**config.mk**
```make
export PLATFORM = asap7
export DESIGN_NAME = ayatsuki_bus_fabric
export DESIGN_NICKNAME = d
export VERILOG_FILES = /design/src/rtl/ayatsuki_bus_fabric_pkg.sv /design/src/rtl/ayatsuki_bus_fabric_bus_addr_decode.sv /design/src/rtl/ayatsuki_bus_fabric.sv
export SDC_FILE = /design/constraint.sdc
export NUM_CORES = 1
export LEC_CHECK = 0
export ABC_AREA = 1
export BUFFER_PORTS_ARGS = -buffer_cell BUFx2_ASAP7_75t_R
export CAP_MARGIN = 0
export CORE_UTILIZATION = 47
export CORNER = BC
export DETAILED_ROUTE_END_ITERATION = 10
export MAX_ROUTING_LAYER = M5
export PLACE_DENSITY = 0.83
export RECOVER_POWER = 100
export SLEW_MARGIN = 20
export SYNTH_ARGS = -nofsm -noshare
export SYNTH_HDL_FRONTEND = slang
export SYNTH_HIERARCHICAL = 1
export SYNTH_MINIMUM_KEEP_SIZE = 0
export SYNTH_SLANG_ARGS = --single-unit
```
**constraint.sdc**
```tcl
# times in ps, capacitances in fF
create_clock -name clk -period 250 [get_ports clk]
set_input_delay 12.5 -clock clk [delete_from_list [all_inputs] [get_ports clk]]
set_output_delay 12.5 -clock clk [all_outputs]
set_load 2 [all_outputs]
```
**src/rtl/ayatsuki_bus_fabric_pkg.sv**
```systemverilog
//------------------------------------------------------------------
// ayatsuki_bus_fabric_pkg - shared types and SoC address map. Rev 1.0
//------------------------------------------------------------------
`default_nettype none

package ayatsuki_bus_fabric_pkg;

  typedef enum logic [1:0] {
    ST_IDLE = 2'd0,
    ST_DATA = 2'd1,
    ST_WAIT = 2'd2
  } rd_state_e;

  // Wide enough for up to 8 slaves plus a distinct "no slave" code
  localparam int              SEL_W    = 4;
  localparam logic [SEL_W-1:0] SEL_NONE = 4'hF;
  localparam int              CNT_W    = 8;

  localparam logic [31:0] SOC_MEM_BASE  = 32'h0000_0000;
  localparam logic [31:0] SOC_MEM_MASK  = 32'h0000_F000;
  localparam logic [31:0] SOC_TIM_BASE  = 32'h0000_1000;
  localparam logic [31:0] SOC_TIM_MASK  = 32'h0000_FF00;
  localparam logic [31:0] SOC_UART_BASE = 32'h0000_2000;
  localparam logic [31:0] SOC_UART_MASK = 32'h0000_FF00;

endpackage

`default_nettype wire

```
**src/rtl/ayatsuki_bus_fabric_bus_addr_decode.sv**
```systemverilog
//------------------------------------------------------------------
// bus_addr_decode - priority base/mask address decoder. Rev 1.0
//------------------------------------------------------------------
`default_nettype none

module bus_addr_decode
  import ayatsuki_bus_fabric_pkg::*;
#(
  parameter int                        N_SLV    = 4,
  parameter int                        ADDR_W   = 32,
  parameter logic [N_SLV*ADDR_W-1:0]   SLV_BASE = '0,
  parameter logic [N_SLV*ADDR_W-1:0]   SLV_MASK = '0
) (
  input  logic [ADDR_W-1:0] addr_i,
  output logic              hit_o,
  output logic [SEL_W-1:0]  idx_o
);

  // Scan from the top down so the lowest matching index is the last write
  always_comb begin
    hit_o = 1'b0;
    idx_o = SEL_NONE;
    for (int k = N_SLV - 1; k >= 0; k--) begin
      if ((addr_i & SLV_MASK[k*ADDR_W +: ADDR_W]) == SLV_BASE[k*ADDR_W +: ADDR_W]) begin
        hit_o = 1'b1;
        idx_o = SEL_W'(k);
      end
    end
  end

endmodule

`default_nettype wire

```
**src/rtl/ayatsuki_bus_fabric.sv**
```systemverilog
//------------------------------------------------------------------
// ayatsuki_bus_fabric - core-to-N-slave interconnect with wait states. Rev 1.0
//------------------------------------------------------------------
`default_nettype none

module ayatsuki_bus_fabric
  import ayatsuki_bus_fabric_pkg::*;
#(
  parameter int                        N_SLV    = 4,
  parameter int                        ADDR_W   = 32,
  parameter int                        DATA_W   = 32,
  parameter logic [N_SLV*ADDR_W-1:0]   SLV_BASE = '0,
  parameter logic [N_SLV*ADDR_W-1:0]   SLV_MASK = '0,
  parameter int                        TIMEOUT  = 15
) (
  input  logic                    clk,
  input  logic                    rst_n,
  input  logic                    m_r_en_i,
  input  logic [ADDR_W-1:0]       m_r_addr_i,
  input  logic                    m_w_en_i,
  input  logic [ADDR_W-1:0]       m_w_addr_i,
  input  logic [DATA_W-1:0]       m_w_data_i,
  output logic [DATA_W-1:0]       m_r_data_o,
  output logic                    m_stall_o,
  output logic                    m_err_o,
  output logic [ADDR_W-1:0]       m_err_addr_o,
  output logic [N_SLV-1:0]        s_r_en_o,
  output logic [N_SLV-1:0]        s_w_en_o,
  output logic [ADDR_W-1:0]       s_r_addr_o,
  output logic [ADDR_W-1:0]       s_w_addr_o,
  output logic [DATA_W-1:0]       s_w_data_o,
  input  logic [N_SLV*DATA_W-1:0] s_r_data_i,
  input  logic [N_SLV-1:0]        s_r_ready_i
);

  logic              r_hit, w_hit;
  logic [SEL_W-1:0]  r_idx, w_idx;

  rd_state_e         state_q;
  logic [SEL_W-1:0]  sel_q;
  logic [ADDR_W-1:0] addr_q;
  logic [CNT_W-1:0]  cnt_q;
  logic              w_err_q;
  logic [ADDR_W-1:0] err_addr_q;

  logic              sel_ready;
  logic [DATA_W-1:0] sel_data;
  logic              at_limit;
  logic              rd_err;
  logic              stall;
  logic              w_unmapped;

  bus_addr_decode #(
    .N_SLV    (N_SLV),
    .ADDR_W   (ADDR_W),
    .SLV_BASE (SLV_BASE),
    .SLV_MASK (SLV_MASK)
  ) u_rd_decode (
    .addr_i (m_r_addr_i),
    .hit_o  (r_hit),
    .idx_o  (r_idx)
  );

  bus_addr_decode #(
    .N_SLV    (N_SLV),
    .ADDR_W   (ADDR_W),
    .SLV_BASE (SLV_BASE),
    .SLV_MASK (SLV_MASK)
  ) u_wr_decode (
    .addr_i (m_w_addr_i),
    .hit_o  (w_hit),
    .idx_o  (w_idx)
  );

  always_comb begin
    sel_ready = 1'b0;
    sel_data  = '0;
    for (int k = 0; k < N_SLV; k++) begin
      if (sel_q == SEL_W'(k)) begin
        sel_ready = s_r_ready_i[k];
        sel_data  = s_r_data_i[k*DATA_W +: DATA_W];
      end
    end
  end

  assign at_limit = (cnt_q == CNT_W'(TIMEOUT));

  // Stall drops in the cycle that completes the read, whether by data or by timeout
  always_comb begin
    stall  = 1'b0;
    rd_err = 1'b0;
    case (state_q)
      ST_DATA: begin
        stall  = (sel_q != SEL_NONE) && !sel_ready;
        rd_err = (sel_q == SEL_NONE);
      end
      ST_WAIT: begin
        stall  = !sel_ready && !at_limit;
        rd_err = !sel_ready && at_limit;
      end
      default: begin
        stall  = 1'b0;
        rd_err = 1'b0;
      end
    endcase
  end

  assign w_unmapped = m_w_en_i && !w_hit && !stall;

  always_comb begin
    s_r_en_o = '0;
    s_w_en_o = '0;
    for (int k = 0; k < N_SLV; k++) begin
      if (state_q == ST_WAIT) begin
        s_r_en_o[k] = (sel_q == SEL_W'(k));
      end else begin
        s_r_en_o[k] = m_r_en_i && r_hit && !stall && (r_idx == SEL_W'(k));
      end
      s_w_en_o[k] = m_w_en_i && w_hit && !stall && (w_idx == SEL_W'(k));
    end
  end

  always_ff @(posedge clk) begin
    if (!rst_n) begin
      state_q    <= ST_IDLE;
      sel_q      <= SEL_NONE;
      addr_q     <= '0;
      cnt_q      <= '0;
      w_err_q    <= 1'b0;
      err_addr_q <= '0;
    end else begin
      w_err_q <= w_unmapped;
      // A write error's pulse lands a cycle later, so its address is the newer one
      if (w_unmapped) begin
        err_addr_q <= m_w_addr_i;
      end else if (rd_err) begin
        err_addr_q <= addr_q;
      end

      case (state_q)
        ST_IDLE, ST_DATA: begin
          if (stall) begin
            state_q <= ST_WAIT;
            cnt_q   <= CNT_W'(1);
          end else if (m_r_en_i) begin
            state_q <= ST_DATA;
            sel_q   <= r_hit ? r_idx : SEL_NONE;
            addr_q  <= m_r_addr_i;
          end else begin
            state_q <= ST_IDLE;
            sel_q   <= SEL_NONE;
          end
        end
        ST_WAIT: begin
          if (sel_ready || at_limit) begin
            state_q <= ST_IDLE;
            sel_q   <= SEL_NONE;
            cnt_q   <= '0;
          end else if (cnt_q != '1) begin
            cnt_q <= cnt_q + 1'b1;
          end
        end
        default: begin
          state_q <= ST_IDLE;
          sel_q   <= SEL_NONE;
        end
      endcase
    end
  end

  assign m_r_data_o   = ((state_q != ST_IDLE) && sel_ready) ? sel_data : '0;
  assign m_stall_o    = stall;
  assign m_err_o      = w_err_q || rd_err;
  assign m_err_addr_o = err_addr_q;
  assign s_r_addr_o   = m_r_addr_i;
  assign s_w_addr_o   = m_w_addr_i;
  assign s_w_data_o   = m_w_data_i;

endmodule

`default_nettype wire

```
**asap7_excerpts/config.mk**
```make
# From asap7/config.mk (excerpt)
# A value set with ?= is a default, which the design's own settings replace.
export DONT_USE_CELLS          = *x1p*_ASAP7* *xp*_ASAP7*
export DONT_USE_CELLS          += SDF* ICG*
export IO_PLACER_H             ?= M4
export IO_PLACER_V             ?= M5
export MIN_ROUTING_LAYER       ?= M2
export MIN_CLK_ROUTING_LAYER   ?= M4
export MAX_ROUTING_LAYER       ?= M7
```
**asap7_excerpts/tech.lef**
```lef
# From asap7/lef/asap7_tech_1x_201209.lef (excerpt)
LAYER M1
  TYPE ROUTING ;
  DIRECTION VERTICAL ;
  PITCH 0.036 ;
  WIDTH 0.018 ;
END M1
LAYER M2
  TYPE ROUTING ;
  DIRECTION HORIZONTAL ;
  WIDTH 0.018 ;
  PITCH 0.045 0.036 ;
END M2
LAYER M3
  TYPE ROUTING ;
  DIRECTION VERTICAL ;
  PITCH 0.036 ;
  WIDTH 0.018 ;
END M3
LAYER M4
  TYPE ROUTING ;
  DIRECTION HORIZONTAL ;
  PITCH 0.048 ;
  WIDTH 0.024 ;
END M4
LAYER M5
  TYPE ROUTING ;
  DIRECTION VERTICAL ;
  PITCH 0.048 ;
  WIDTH 0.024 ;
END M5
LAYER M6
  TYPE ROUTING ;
  DIRECTION HORIZONTAL ;
  PITCH 0.064 ;
  WIDTH 0.032 ;
END M6
LAYER M7
  TYPE ROUTING ;
  DIRECTION VERTICAL ;
  PITCH 0.064 ;
  WIDTH 0.032 ;
  TYPE ROUTING ;
  DIRECTION VERTICAL ;
END M7
# From asap7/lef/asap7sc7p5t_28_R_1x_220121a.lef (excerpt)
SITE asap7sc7p5t
  CLASS CORE ;
  SIZE 0.054 BY 0.270 ;
END asap7sc7p5t
```
**asap7_excerpts/setRC.tcl**
```tcl
# From asap7/setRC.tcl (excerpt)
# Resistance in kohm and capacitance in fF, per um of wire. Final timing uses extracted values instead.
set_layer_rc -layer M2 -resistance 4.62311E-02 -capacitance 1.84542E-01
set_layer_rc -layer M3 -resistance 3.63251E-02 -capacitance 1.53955E-01
set_layer_rc -layer M4 -resistance 2.03083E-02 -capacitance 1.89434E-01
set_layer_rc -layer M5 -resistance 1.93005E-02 -capacitance 1.71593E-01
set_layer_rc -layer M6 -resistance 1.18619E-02 -capacitance 1.76146E-01
set_layer_rc -layer M7 -resistance 1.25311E-02 -capacitance 1.47030E-01
set_wire_rc -signal -resistance 3.23151E-02 -capacitance 1.73323E-01
set_wire_rc -clock -resistance 5.13971E-02 -capacitance 1.44549E-01
```
**asap7_excerpts/cells.lib**
```liberty
/* Parts of the Liberty data used for synthesis and timing (excerpt, values as in the source).
   Cells: for some kinds of gate, the type with the most total area after synthesis of the first
   run. Some cells of the worst setup path after layout of the first run are included. Delay tables
   are given for some arcs of that path, cut to the rows and columns near its slews and loads. Of an
   arc's conditions, only those that set its delay on the path are kept. All files have the units
   and conditions of the first. Other cells, attributes and tables are omitted. */
/* asap7/lib/NLDM/asap7sc7p5t_AO_RVT_FF_nldm_211120.lib.gz */
library (asap7sc7p5t_AO_RVT_FF_nldm_211120) {
  delay_model : table_lookup;
  capacitive_load_unit (1,ff);
  leakage_power_unit : "1pW";
  time_unit : "1ps";
  voltage_unit : "1V";
  input_threshold_pct_fall : 50;
  input_threshold_pct_rise : 50;
  nom_temperature : 0;
  nom_voltage : 0.77;
  output_threshold_pct_fall : 50;
  output_threshold_pct_rise : 50;
  slew_lower_threshold_pct_fall : 10;
  slew_lower_threshold_pct_rise : 10;
  slew_upper_threshold_pct_fall : 90;
  slew_upper_threshold_pct_rise : 90;
  operating_conditions (PVT_0P77V_0C) {
    process : 1;
    temperature : 0;
    voltage : 0.77;
  }
  lu_table_template (delay_template_7x7_x1) {
    variable_1 : input_net_transition;
    variable_2 : total_output_net_capacitance;
  }
  cell (AO21x2_ASAP7_75t_R) {
    area : 0.10206;
    pin (Y) {
      direction : output;
      function : "(A1 * A2) + (B)";
      max_capacitance : 92.16;
      timing () {
        related_pin : "B";
        timing_sense : positive_unate;
        timing_type : combinational;
        when : "(!A1 * A2)";
        cell_fall (delay_template_7x7_x1) {
          index_1 ("5, 10, 20");
          index_2 ("2.88, 5.76");
          values ( \
            "20.662, 24.7912", \
            "21.7976, 25.9234", \
            "24.0298, 28.1465" \
          );
        }
      }
    }
    pin (A1) {
      direction : input;
      capacitance : 0.619635;
    }
    pin (A2) {
      direction : input;
      capacitance : 0.635558;
    }
    pin (B) {
      direction : input;
      capacitance : 0.635811;
    }
  }
  cell (AOI21x1_ASAP7_75t_R) {
    area : 0.11664;
    leakage_power () {
      value : 80.7926;
    }
    pin (Y) {
      direction : output;
      function : "(!A1 * !B) + (!A2 * !B)";
      max_capacitance : 23.04;
    }
    pin (A1) {
      direction : input;
      capacitance : 1.23979;
    }
    pin (A2) {
      direction : input;
      capacitance : 1.08977;
    }
    pin (B) {
      direction : input;
      capacitance : 1.24162;
    }
  }
}
/* asap7/lib/NLDM/asap7sc7p5t_INVBUF_RVT_FF_nldm_220122.lib.gz */
library (asap7sc7p5t_INVBUF_RVT_FF_nldm_211120) {
  lu_table_template (delay_template_7x7_x1) {
    variable_1 : input_net_transition;
    variable_2 : total_output_net_capacitance;
  }
  cell (BUFx12f_ASAP7_75t_R) {
    area : 0.26244;
    pin (Y) {
      direction : output;
      function : "A";
      max_capacitance : 368.64;
      timing () {
        related_pin : "A";
        timing_sense : positive_unate;
        timing_type : combinational;
        cell_fall (delay_template_7x7_x1) {
          index_1 ("5, 10, 20");
          index_2 ("11.52, 23.04");
          values ( \
            "13.9989, 16.9135", \
            "15.603, 18.5397", \
            "18.6264, 21.5805" \
          );
        }
      }
    }
    pin (A) {
      direction : input;
      capacitance : 2.60175;
    }
  }
  cell (BUFx2_ASAP7_75t_R) {
    area : 0.0729;
    leakage_power () {
      value : 86.9786;
    }
    pin (Y) {
      direction : output;
      function : "A";
      max_capacitance : 92.16;
    }
    pin (A) {
      direction : input;
      capacitance : 0.577042;
    }
  }
}
/* asap7/lib/NLDM/asap7sc7p5t_OA_RVT_FF_nldm_211120.lib.gz */
library (asap7sc7p5t_OA_RVT_FF_nldm_211120) {
  cell (OAI21x1_ASAP7_75t_R) {
    area : 0.11664;
    leakage_power () {
      value : 91.5746;
    }
    pin (Y) {
      direction : output;
      function : "(!A1 * !A2) + (!B)";
      max_capacitance : 46.08;
    }
    pin (A1) {
      direction : input;
      capacitance : 1.23921;
    }
    pin (A2) {
      direction : input;
      capacitance : 1.07892;
    }
    pin (B) {
      direction : input;
      capacitance : 1.37889;
    }
  }
}
/* asap7/lib/NLDM/asap7sc7p5t_SIMPLE_RVT_FF_nldm_211120.lib.gz */
library (asap7sc7p5t_SIMPLE_RVT_FF_nldm_250407) {
  lu_table_template (delay_template_7x7) {
    variable_1 : input_net_transition;
    variable_2 : total_output_net_capacitance;
  }
  cell (NAND2x1_ASAP7_75t_R) {
    area : 0.08748;
    cell_leakage_power : 73.0228;
    leakage_power () {
      value : 73.0228;
    }
    pin (Y) {
      direction : output;
      function : "(!A) + (!B)";
      max_capacitance : 46.08;
      timing () {
        related_pin : "A";
        timing_sense : negative_unate;
        timing_type : combinational;
        cell_fall (delay_template_7x7) {
          index_1 ("10, 20");
          index_2 ("2.88, 5.76, 11.52");
          values ( \
            "11.166, 17.006, 28.6087", \
            "12.9468, 19.0134, 30.6546" \
          );
        }
      }
    }
    pin (A) {
      direction : input;
      capacitance : 1.07898;
    }
    pin (B) {
      direction : input;
      capacitance : 1.08055;
    }
  }
  cell (NOR2x1_ASAP7_75t_R) {
    area : 0.08748;
    pin (Y) {
      direction : output;
      function : "(!A * !B)";
      max_capacitance : 46.08;
      timing () {
        related_pin : "A";
        timing_sense : negative_unate;
        timing_type : combinational;
        cell_rise (delay_template_7x7) {
          index_1 ("20, 40");
          index_2 ("0.72, 1.44");
          values ( \
            "9.68593, 12.0373", \
            "11.8207, 14.7139" \
          );
        }
      }
    }
    pin (A) {
      direction : input;
      capacitance : 1.08944;
    }
    pin (B) {
      direction : input;
      capacitance : 1.10419;
    }
  }
}
/* asap7/lib/NLDM/asap7sc7p5t_SEQ_RVT_FF_nldm_220123.lib */
library (asap7sc7p5t_SEQ_RVT_FF_nldm_220123) {
  lu_table_template (delay_template_7x7) {
    variable_1 : input_net_transition;
    variable_2 : total_output_net_capacitance;
  }
  cell (DFFHQNx1_ASAP7_75t_R) {
    area : 0.2916;
    leakage_power () {
      value : 150.698;
    }
    pin (QN) {
      direction : output;
      function : "IQN";
      max_capacitance : 46.08;
    }
    pin (CLK) {
      direction : input;
      capacitance : 0.52201;
    }
    pin (D) {
      direction : input;
      capacitance : 0.62135;
    }
    ff (IQN,IQNN) {
      clocked_on : "CLK";
      next_state : "!D";
    }
  }
  cell (DFFHQNx2_ASAP7_75t_R) {
    area : 0.30618;
    pin (QN) {
      direction : output;
      function : "IQN";
      max_capacitance : 92.16;
      timing () {
        related_pin : "CLK";
        timing_sense : non_unate;
        timing_type : rising_edge;
        cell_fall (delay_template_7x7) {
          index_1 ("10, 20");
          index_2 ("5.76, 11.52");
          values ( \
            "52.0612, 61.8517", \
            "54.794, 64.5851" \
          );
        }
      }
    }
    pin (CLK) {
      direction : input;
      capacitance : 0.521959;
    }
    pin (D) {
      direction : input;
      capacitance : 0.621553;
    }
    ff (IQN,IQNN) {
      clocked_on : "CLK";
      next_state : "!D";
    }
  }
}
```
# --- Yosys cells after proc, flatten, opt, wreduce, memory -nomap -nowiden ---
# Cells that the tools add are included.
totals:
  register_bits: 78
  output_inout_bits: 170
op_classes:
  bitwise: 1
  n_reduce_logical: 18
  n_addsub: 1
  muxes: 27
  eq_ne: 13
op_table:
  columns: ["operator", "n"]
  rows:
  - ["32-bit 2-to-1 mux", 5]
  - ["8-bit 2-to-1 mux", 3]
  - ["8-bit one-hot mux with 2 select lines", 1]
  - ["4-bit 2-to-1 mux", 3]
  - ["1-bit 2-to-1 mux", 9]
  - ["8-bit by 1-bit adder with 8-bit output, second input constant", 1]
  - ["4-bit by 2-bit equality test with 1-bit output, second input constant", 2]
  - ["8-bit by 4-bit equality test with 1-bit output, second input constant", 1]
  - ["8-bit != test, second input constant", 1]
  - ["4-bit one-hot mux with 2 select lines", 1]
  - ["1-bit logical AND", 6]
  - ["3-bit AND reduction", 2]
  - ["4-bit by 1-bit equality test with 1-bit output, second input constant", 1]
  - ["4-bit equality test, second input constant", 1]
  - ["4-bit logical NOT", 1]
  - ["2-bit 2-to-1 mux", 2]
  - ["2-bit != test, second input constant", 2]
  - ["4-bit != test, second input constant", 1]
  - ["1-bit one-hot mux with 2 select lines", 2]
  - ["2-bit one-hot mux with 2 select lines", 1]
  - ["2-bit nonzero test", 2]
  - ["1-bit logical NOT", 3]
  - ["3-bit by 1-bit != test with 1-bit output, second input constant", 1]
  - ["2-bit by 1-bit equality test with 1-bit output, second input constant", 1]
  - ["other kinds (7)", 7]

# --- Longest topological paths before layout ---
# Gate-level depths: netlist of the first run.
depth:
  word_depth: 11
  mapped_depth: 12
  mapped_depth_nobuf: 10

# --- Hierarchy ---
# Netlist of the first run, hierarchy kept.
modules_own_cells:
  columns: ["mod", "area_per_inst_um2", "n_inst", "cells_each"]
  rows:
  - ["ayatsuki_bus_fabric", 91.460, 1, 770]
  - ["bus_addr_decode", 0.452, 2, 7]

# --- Worst setup path after synthesis of the first run ---
# No wires, ideal clock.
synth_timing:
  kind: "register to register"
  startpoint: "reg sel_q[3]"
  endpoint: "reg err_addr_q[10] (netlist: m_err_addr_o[10])"
  slack_ps: 12.2
  arrival_ps: 226.2
  t_required_ps: 238.4
  setup_ps: 11.6
  path_stages_with_launch: 11
  cell_sequence: "DFFHQNx1 -> NAND2x2 -> NOR2x1 -> NAND2x1 -> NAND2x1 -> NOR2x2 -> AOI21x1 -> BUFx3 -> BUFx2 -> NAND3x1 -> AOI21x1"
synth_via:
  elab_chain_cells: 8
synth_rtl:
  columns: ["item", "line", "source"]
  rows:
  - ["start, declared", "ayatsuki_bus_fabric.sv:40", "logic [SEL_W-1:0] sel_q;"]
  - ["start signal, assigned", "ayatsuki_bus_fabric.sv:147", "sel_q <= r_hit ? r_idx : SEL_NONE;"]
  - ["4-bit logical NOT", "ayatsuki_bus_fabric.sv:79", "if (sel_q == SEL_W'(k)) begin"]
  - ["1-bit 2-to-1 mux (4 in a row)", "ayatsuki_bus_fabric.sv:79", null]
  - ["1-bit logical NOT", "ayatsuki_bus_fabric.sv:99", "rd_err = !sel_ready && at_limit;"]
  - ["1-bit logical AND", "ayatsuki_bus_fabric.sv:99", null]
  - ["1-bit one-hot mux with 2 select lines (*)", "ayatsuki_bus_fabric.sv:92", "case (state_q)"]
  - ["end signal, assigned", "ayatsuki_bus_fabric.sv:135", "err_addr_q <= m_w_addr_i;"]
  - ["end signal, assigned", "ayatsuki_bus_fabric.sv:137", "err_addr_q <= addr_q;"]
  - ["end, declared", "ayatsuki_bus_fabric.sv:44", "logic [ADDR_W-1:0] err_addr_q;"]
# Mark *: on every way between the ends. The rest lies on a longest branch, timed or not.
# A chain may end at the register's enable or synchronous reset.

# --- Worst setup path in the final report of the first run ---
layout_timing:
  startpoint: "reg sel_q[1]"
  endpoint: "out m_r_data_o[15]"
layout_via:
  elab_chain_cells: 7
layout_rtl:
  columns: ["item", "line", "source"]
  rows:
  - ["4-bit logical NOT", "ayatsuki_bus_fabric.sv:79", null]
  - ["1-bit 2-to-1 mux (4 in a row)", "ayatsuki_bus_fabric.sv:79", null]
  - ["1-bit logical AND", "ayatsuki_bus_fabric.sv:171", "assign m_r_data_o = ((state_q != ST_IDLE) && sel_ready) ? sel_data : '0;"]
  - ["32-bit 2-to-1 mux (*)", "ayatsuki_bus_fabric.sv:171", null]
  - ["end, declared", "ayatsuki_bus_fabric.sv:23", "output logic [DATA_W-1:0] m_r_data_o,"]
# Marked as above.

# --- The excerpt's cells in the synthesized netlist of the first run ---
synth_cells_by_type:
  columns: ["lib_cell", "n", "area_um2"]
  rows:
  - ["DFFHQNx1", 79, 23.036]
  - ["AOI21x1", 108, 12.597]
  - ["BUFx2", 147, 10.716]
  - ["OAI21x1", 70, 8.165]
  - ["NAND2x1", 72, 6.299]
  - ["NOR2x1", 45, 3.937]
  - ["types not in the excerpt (25)", 263, 27.615]
  - ["total", 784, 92.364]

# --- Slew, load and delay along the final worst setup path of the first run ---
# Extracted parasitics: loads include the wires, and delays are computed at the effective capacitance, not at the whole load.
layout_path_start:
  kind: "register to output"
  launch_clk_at_ps: 47.0
layout_arcs:
  columns: ["lib_cell", "pins", "edges", "wire_delay_in_ps", "input_slew_ps", "load_fF", "cell_delay_ps"]
  rows:
  - ["DFFHQNx2", "CLK -> QN", "rise -> fall", 0.0, 18.0, 6.79, 55.8]
  - ["INVx2", "A -> Y", "fall -> rise", 0.3, 32.0, 1.30, 9.5]
  - ["NAND2x1", "A -> Y", "rise -> fall", 0.2, 11.2, 3.29, 12.1]
  - ["NOR2x2", "B -> Y", "fall -> rise", 0.3, 23.4, 1.85, 10.4]
  - ["NAND2x1", "B -> Y", "rise -> fall", 0.2, 13.3, 1.17, 7.9]
  - ["NAND2x1", "B -> Y", "fall -> rise", 0.1, 9.8, 2.25, 12.0]
  - ["NOR2x2", "A -> Y", "rise -> fall", 0.3, 18.8, 4.59, 14.7]
  - ["AO21x2", "B -> Y", "fall -> fall", 0.4, 18.3, 4.45, 25.8]
  - ["BUFx12f", "A -> Y", "fall -> fall", 0.2, 16.7, 20.87, 17.4]
  - ["NOR2x1", "A -> Y", "fall -> rise", 7.2, 27.1, 0.78, 10.6]
  - ["BUFx2", "A -> Y", "rise -> rise", 0.1, 13.6, 2.17, 16.5]
layout_capture:
  arrival_ps: 249.0
  t_required_ps: 237.5
  slack_ps: -11.5

==> results of run 1 <==
registers in the layout, summed over array words and instances, names as in the netlist:
register	count
m_err_addr_o	32
addr_q	32
sel_q	4
state_q	2
w_err_q	1
cnt_q	8
repair_timing:
item,in CTS,in global routing
pin swaps,4,0
hold buffers,65,1
gates cloned,1,0
endpoints found under the hold margin,32,1
gates resized for setup,20,5
setup buffers,14,1
endpoints found under the setup margin,37,46
metal layers:
layer / routed length [um] / global-route usage (%)
M7: 0 / -
M6: 0 / -
M5: 135 / 3.97
M4: 362 / 4.78
M3: 1180 / 24.2
M2: 851 / 25.1
final cells by class:
cell class / count / area, um2 / share of cell area (%)
Timing Repair Buffer: 436 / 32.9 / 27.6
Multi-Input combinational cell: 445 / 53.2 / 44.7
Clock buffer: 14 / 2.10 / 1.76
Sequential cell: 79 / 23.1 / 19.4
Inverter: 94 / 4.18 / 3.52
Tap cell: 102 / 2.97 / 2.50
Clock inverter: 2 / 0.175 / 0.147
Tie cell: 10 / 0.437 / 0.368
per-stage QoR:
step / area, um2 / worst slack, ps
2_1_floorplan: 92.6 / 12.2
3_3_place_gp: 110 / 16.2
3_5_place_dp: 110 / 13.6
4_1_cts: 119 / -9.68
5_1_grt: 119 / -20.8
6_report: 119 / -11.5
Yosys cell counts, drive strengths merged:
cell type    n
TIEHI        2
AND2         7
BUF        162
OR2          1
AO21         5
OA21         2
XOR2         5
AO32        30
AOI221      30
AOI21      108
NOR3         9
TIELO        2
NAND3       37
NOR2        48
AND4         1
AND3         9
INV         94
AOI22        2
OAI22        3
NAND2       73
OR4          3
OAI21       70
OR3          2
DFFHQN      79
report_power, final:
part	switching [mW]	internal, mW
Sequential	0.0259	0.524
Clock	0.177	0.221
Combinational	0.226	0.194
Total	0.429	0.939
worst max-delay path, stage by stage (launching register included):
cell and delay, ps:
DFFHQNx2 56, INVx2 9, NAND2x1 12, NOR2x2 10
NAND2x1 8, NAND2x1 12, NOR2x2 15, AO21x2 26
BUFx12f 17, NOR2x1 11, BUFx2 16
cells by family after synthesis:
group                     after synthesis  synth area share (%)
DFF                                    79                  24.9
other                                   4                 0.189
and+or+nand+nor                       190                  21.9
buffers and inverters                 256                  17.7
xor gates and xnor gates                5                 0.868
AOI/OAI and AO/OA                     250                  34.4
path summary, 6_finish.rpt:
kind / endpoint / from
setup / recovery: m_r_data_o[15] / sel_q[1]
hold / removal: addr_q[8] / m_r_addr_i[8]
setup reg to reg: addr_q[10] / sel_q[0]
hold reg to reg: addr_q[23] / addr_q[23]
==> results.cfg, run 1 <==
[cts]
clk_path_buf_depth = 2
numCtsBuffers = 9
clock_latency_ps = 49
cts_tree = built
root_buffer = BUFx4
cts.reportedPaths.clkPinSlew_ps = 21
h-tree-depth = 3
clock_sinks = 79

[setup_path]
crit_required_ps = 238
critPathMaxFanout = 16
worst_setup_path_start_kind = flop
crit_path_end_kind = output pin
cp.arrival_ps = 249
critPathKind = flop to output pin
reg2reg_setup_slack_ps = 0.09
reg2reg_depth = 10

[floorplanning]
io_pins = 402
initial_core_util_pct = 48.0
die_height_um = 16.0
die_area_um2 = 257
rows = 51
coreArea_um2 = 193
die_x_um = 16.0

[logic_synthesis]
yosysTopAreaCell = DFFHQNx1
ys_seq_area_share_pct = 24.9
syn-cell-area_um2 = 92.4
syn_avg_cell_area_um2 = 0.118
synth_top_area_share_pct = 24.9
synth.area.top_cells = DFFHQNx1, AOI21x1, BUFx2
ys_ff_latch = 79
synth-warning-count = 34
synthCells = 784
synth.distinct_cells = 31

[run_status]
status = complete, but fails checks
violations = max-slew violations, negative setup slack

[hold_path]
worst_hold_path.num_cells = 5
hold_path_class = input pin to flop

[cells_and_area]
utilization_pct = 61.8
diodes = 0
fin_cells = 1182
area_growth_pct = 28.8
nFillCells = 938
layout_common_cells = BUFx2, AOI21x1, INVx1, DFFHQNx1, NAND2x1
layout.nets = 1307
layout-drive-gt1-share_pct = 45.0
layout_commonest_cell = BUFx2

[timing]
tightest_slew_ps = 540
setup_slack_ps = -11.5
final_hold_viol_count = 0
period_share_pct = 105
fin_crit_ps = 262
fin_worst_skew_ps = 3.14
rsz0062_at_grt = true
slew_viol_final = 67
setup_viol = 35
tns_ps = -332
clock.fmax_mhz = 3820
hold_slack_ps = 0.654
slew_headroom_pct = -68.7

[grt]
grt_start_max_net_pins = 67
grt_first_pass_wirelength_um = 3990
grt.overflow.total = 0
grt_pass1_vias = 7860
grt_usage_pct = 15.5

[routing]
drtIter0Drc = 147
drc = 0
drt-total-wl_um = 2530
ant_nets = 0
vias = 7887
dr.pass1.iters = 4
routedWlPerCell_um = 2.14
via_per_inst = 6.67

[run]
max_cap_violations = 0

[placed_design]
io_buffer_count = 334
dp_cells = 1084
place_hpwl_um = 1950
place.gp.congestion = 0.605

[power_and_ir_drop]
p_leak_nw = 70.3
ir_worst_vdd_v = 0.00384
power_density_nw_per_um2 = 11500
total_power_mw = 1.37
No activity file was read; power rests on OpenSTA's default activity.
==> run 2, diff against run 1 <==
Settings changed: ABC_AREA 1 to 0, CORE_UTILIZATION 47 to 44.
==> results.cfg, run 2 <==
[setup_path]
crit_path_end_kind = flop
reg2reg_setup_slack_ps = -18
crit_required_ps = 290
critPathKind = flop to flop
r2r_end = m_err_addr_o[24]
crit_chain = AND2x4, AND3x4, AOI221x1, BUFx3, BUFx3, AO22x1, BUFx10, NAND2x1, AO32x2
crit_family = compound AO/OA/AOI/OAI gates
cpPeakStageDelay_ps = 49
cp.arrival_ps = 308
critPathMaxFanout = 31
cp_num_buf_inv = 3
cp_common_cell = BUFx3
reg2reg_depth = 9
slowest_stage = DFFHQNx1
worst_setup_path_start_kind = flop
r2r-start = sel_q[2]

[power_and_ir_drop]
p_int_mw = 0.966
p_switching_mw = 0.352
swShare_pct = 26.7
power_density_nw_per_um2 = 13000
ir_worst_vdd_v = 0.00480
total_power_mw = 1.32
p_leak_nw = 70.0
seq_power_share_pct = 42.4
clkPwrFrac_pct = 31.5
combPwrFrac_pct = 26.0

[cts]
h-tree-depth = 3
numCtsBuffers = 9
cts_tree = built
cts.reportedPaths.clkPinSlew_ps = 19
clk_path_buf_depth = 2
root_buffer = BUFx4
clock_sinks = 79
clock_latency_ps = 47

[floorplanning]
coreArea_um2 = 163
die_area_um2 = 222
die_x_um = 14.9
initial_core_util_pct = 44.9
die_height_um = 14.9
rows = 47
io_pins = 402

[placed_design]
postPlaceCellArea_um2 = 91.4
place.gp.congestion = 0.618
place_ws_ps = 10.5
io_buffer_count = 334
dp_cells = 933
place_hpwl_um = 1610

[logic_synthesis]
yosysTopAreaCell = DFFHQNx1
synth.distinct_cells = 34
synth-warning-count = 34
synthCells = 626
synth.area.top_cells = DFFHQNx1, BUFx2, NAND2x1
ys_seq_area_share_pct = 31.5
synth_top_area_share_pct = 31.5
async_flop_share_pct = 0
synth.top_cells.by_count = BUFx2, NAND2x1, DFFHQNx1
ys_ff_latch = 79
syn-cell-area_um2 = 73.1
syn_avg_cell_area_um2 = 0.117
yosysMostFrequentCell = BUFx2
synth_ff_type = DFFHQNx1

[timing]
hold_slack_ps = 8.56
period_share_pct = 107
setup_slack_ps = -18.2
setup_viol = 59
slew_viol_final = 0
clock.fmax_mhz = 3730
tns_ps = -585
tightest_slew_ps = 98.7
final_hold_viol_count = 0
rsz0062_at_grt = true
fin_crit_ps = 268
slew_headroom_pct = 69.1
fin_worst_skew_ps = 2.96

[grt]
grt_util_m2_pct = 25.0
grt_use_m4_pct = 4.41
grtUsagem3_pct = 20.2
busiest_layer = M2
grt_first_pass_wirelength_um = 3340
grt_usage_pct = 15.0
grt_start_max_net_pins = 41
grt_pass1_vias = 6775
grt.overflow.total = 0

[run_status]
violations = negative setup slack
status = complete, but fails checks

[routing]
drtIter0Drc = 208
drc = 0
dr.pass1.iters = 4
ant_nets = 0
drt-total-wl_um = 2240
vias = 7164
routedWlPerCell_um = 2.16
via_per_inst = 6.92

[hold_path]
worst_hold_path.num_cells = 4
hold_path_class = input pin to flop
hp-start = m_r_addr_i[8]
min_to = addr_q[8]

[run]
max_cap_violations = 0

[cells_and_area]
nFillCells = 838
final_cell_area_um2 = 102
fin_cells = 1036
layout_common_cells = BUFx2, NAND2x1, DFFHQNx1, BUFx3, INVx1
area_growth_pct = 39.0
diodes = 0
layout-drive-gt1-share_pct = 62.7
utilization_pct = 62.3
layout.nets = 1171
layout_commonest_cell = BUFx2
==> run 2: changes by cell type after synthesis, moves of 30 or more <==
| cell | delta |
|---|---|
| INVx1 | -43 |
| AO21x1 | +33 |
| OA211x2 | +37 |
| OAI21x1 | -64 |
| AND2x2 | +32 |
| AO222x2 | +30 |
| NOR2x1 | -39 |
| NAND3x1 | -37 |
| AOI21x1 | -104 |
==> run 2: routing by layer <==
layer,vias up,wire length (um)
M3,607,949
M4,280,277
M5,0,236
M2,3566,776
M7,-,0
M6,0,0
M1,2711,-
==> run 2: repair_timing <==
| item | CTS | global route |
|---|---|---|
| setup buffers | 12 | 4 |
| gates resized for setup | 13 | 44 |
| endpoints found under the setup margin | 35 | 71 |
| endpoints found under the hold margin | 32 | 0 |
| pin swaps | 8 | 1 |
| gates cloned | 1 | 8 |
| hold buffers | 64 | 0 |
==> run 2: cells by family (layout without fill, tap and decap cells) <==
group,Yosys count,after routing,share of synthesized area [%]
AND/OR/NAND/NOR,182,182,22.5
AO/OA/AOI/OAI,162,164,27.1
other,4,10,0.239
flip-flops,79,79,31.5
buffers and inverters,199,507,18.6
==> run 2: tightest hold or removal path: stages <==
cell     delay [ps]
BUFx2            11
BUFx2            13
BUFx2            12
OA211x2          21
==> run 2: power by group through the flow <==
stage	clock network [mW]	registers (mW)	logic [mW]
after detailed placement	0	0.576	0.302
after global placement	0	0.576	0.300
after CTS	0.416	0.559	0.331
after global routing	0.429	0.561	0.357
final	0.416	0.559	0.343
after floorplan	0	0.572	0.215
==> run 2: worst max-delay path by stage <==
stage,from,end,slack [ps],depth (start not counted)
6_report,sel_q[2],m_err_addr_o[24],-18,9
3_5_place_dp,sel_q[1],s_r_en_o[0],11,8
5_1_grt,sel_q[1],s_w_en_o[0],-20,7
2_1_floorplan,sel_q[1],m_err_addr_o[27],-0.2,8
3_3_place_gp,sel_q[1],s_r_en_o[0],12,8
4_1_cts,sel_q[3],m_r_data_o[0],-12,8
==> run 2: area by class of cell <==
cell class                 instances  area, um2  share of cell area [%]
clock buffer                      14       2.33                    2.29
inverter                          50       2.23                    2.19
multi-input combinational        346       36.7                    36.1
sequential                        79       23.1                    22.7
tap                               94       2.74                    2.70
tie                               10      0.437                   0.430
timing repair buffer             443       34.2                    33.6
==> run 3, diff against run 2 <==
Settings changed: CORE_UTILIZATION 44 to 40, CTS_BUF_LIST set to BUFx16f_ASAP7_75t_R, SYNTH_HIERARCHICAL 1 to unset, SYNTH_MINIMUM_KEEP_SIZE 0 to unset.
==> results.cfg, run 3 <==
[run_status]
status = completed

[cells_and_area]
layout.nets = 790
area_growth_pct = 19.9
layout-drive-gt1-share_pct = 58.4
layout_common_cells = BUFx2, DFFHQNx1, NAND2x1, OA211x2, INVx1
diodes = 0
layout_commonest_cell = BUFx2

[logic_synthesis]
syn_avg_cell_area_um2 = 0.119
ys_ff_latch = 75
async_flop_share_pct = 0
yosysMostFrequentCell = BUFx2
syn-cell-area_um2 = 55.6
ys_seq_area_share_pct = 39.3
synth_ff_type = DFFHQNx1
synth-warning-count = 1
yosysTopAreaCell = DFFHQNx1
synth_top_area_share_pct = 39.3
synth.top_cells.by_count = BUFx2, DFFHQNx1, NAND2x1
synthCells = 469
synth.area.top_cells = DFFHQNx1, BUFx2, OA211x2
synth.distinct_cells = 24

[setup_path]
worst_setup_path_start_kind = flop
critPathKind = flop to flop
critPathMaxFanout = 64
cp-startpoint = state_q[0]
r2r-start = state_q[0]
reg2reg_depth = 6
crit_path_end_kind = flop
crit_required_ps = 274
cp.arrival_ps = 266

[placed_design]
place_hpwl_um = 1100
place_ws_ps = 31.1
io_buffer_count = 168
place.gp.congestion = 0.718

[power_and_ir_drop]
p_leak_nw = 43.2
power_density_nw_per_um2 = 18400
ir_worst_vdd_v = 0.00508

[timing]
fin_worst_skew_ps = 4.52
rsz0062_at_grt = false
final_hold_viol_count = 0
hold_slack_ps = 5.21
setup_viol = 0
setup_slack_ps = 7.79
tightest_slew_ps = 182
period_share_pct = 96.9
slew_viol_final = 0
clock.fmax_mhz = 4130
fin_crit_ps = 242
slew_headroom_pct = 43.2
tns_ps = 0

[run]
max_cap_violations = 0

[routing]
ant_nets = 0
vias = 4105
wl_m3_um = 480
drt-total-wl_um = 1420
via_per_inst = 6.33
m4_length_um = 189
drc = 0
drtIter0Drc = 99
dr.pass1.iters = 4
routedWlPerCell_um = 2.18
wl_m2_um = 473

[floorplanning]
initial_core_util_pct = 40.9
die_area_um2 = 190
die_x_um = 13.8
rows = 43
io_pins = 402
coreArea_um2 = 136
die_height_um = 13.8

[grt]
grt_pass1_vias = 3854
grt.overflow.total = 0
grt_first_pass_wirelength_um = 2060
grt_start_max_net_pins = 79
grt_usage_pct = 11.4

[cts]
cts.reportedPaths.clkPinSlew_ps = 8
cts_tree = built
clk_path_buf_depth = 2
root_buffer = BUFx16f
h-tree-depth = 3
clock_latency_ps = 38
postCtsSetupRepairBufs = 0
numCtsBuffers = 9
clock_sinks = 75

[hold_path]
worst_hold_path.num_cells = 3
hp-start = m_r_en_i
hold_path_class = input pin to flop
-- run 3: cell types whose count changed after synthesis, moves of 4 or more --
cell and change:
NAND2x1 -32, AO222x2 -30, OA211x2 +29, AO21x1 -27
AO32x1 -23, BUFx2 -12, AO32x2 -9, AND3x1 -5
BUFx6f -5, INVx1 -5, AOI22x1 -4, DFFHQNx1 -4
OA21x2 -4
-- run 3: cell type report --
class / instances / area, um2
Inverter: 44 / 1.92
Sequential cell: 75 / 21.9
Clock buffer: 9 / 2.89
Multi-Input combinational cell: 218 / 21.8
Fill cell: 627 / 69.4
Timing Repair Buffer: 204 / 15.1
Tap cell: 86 / 2.51
Tie cell: 6 / 0.262
Clock inverter: 7 / 0.379
-- run 3: metal layers --
| layer | vias to the layer above | part of all wire (%) | global-route usage, % |
|---|---|---|---|
| M1 | 1592 | - | - |
| M2 | 2038 | 33 | 16.0 |
| M3 | 293 | 34 | 12.7 |
| M5 | 0 | 19 | 11.2 |
| M7 | - | 0 | - |
| M4 | 182 | 13 | 5.01 |
| M6 | 0 | 0 | - |
-- run 3: critical path: stages, from the launching register on --
cell and delay [ps]:
DFFHQNx1 52, INVx1 13, AND4x1 17, OR3x2 25
BUFx6f 18, NAND2x1 26, OA211x2 23
-- run 3: logic make-up after synthesis --
logic type / after synthesis / share of synthesized area [%]
flip-flops: 75 / 39.3
AO/OA/AOI/OAI: 88 / 18.0
buffers and inverters: 175 / 21.5
other: 1 / 0.0786
AND/OR/NAND/NOR: 130 / 21.1
-- run 3: report_power, final --
part / internal, mW / switching [mW]
registers: 0.492 / 0.0186
logic: 0.0992 / 0.0858
clock network: 0.334 / 0.194
total: 0.925 / 0.298
-- run 3: worst paths after layout --
path | to | slack, ps
max | addr_q[31] | 8
min | state_q[0] | 5
max reg2reg | addr_q[31] | 8
min reg2reg | cnt_q[4] | 48
-- run 3: metrics by stage --
step	power (mW)	cells	util [%]	area, um2
final	1.22	649	49.0	66.7
after global routing	1.25	649	49.0	66.7
after CTS	1.23	649	49.0	66.6
after detailed placement	0.693	601	44.9	61.0
after global placement	0.691	601	44.9	61.0
after floorplan	0.678	474	-	55.8
-- run 3: repair_timing --
item / CTS / global route
endpoints found under the setup margin: 0 / 1
hold buffers: 32 / 0
gates resized for setup: 0 / 3
endpoints found under the hold margin: 32 / 0
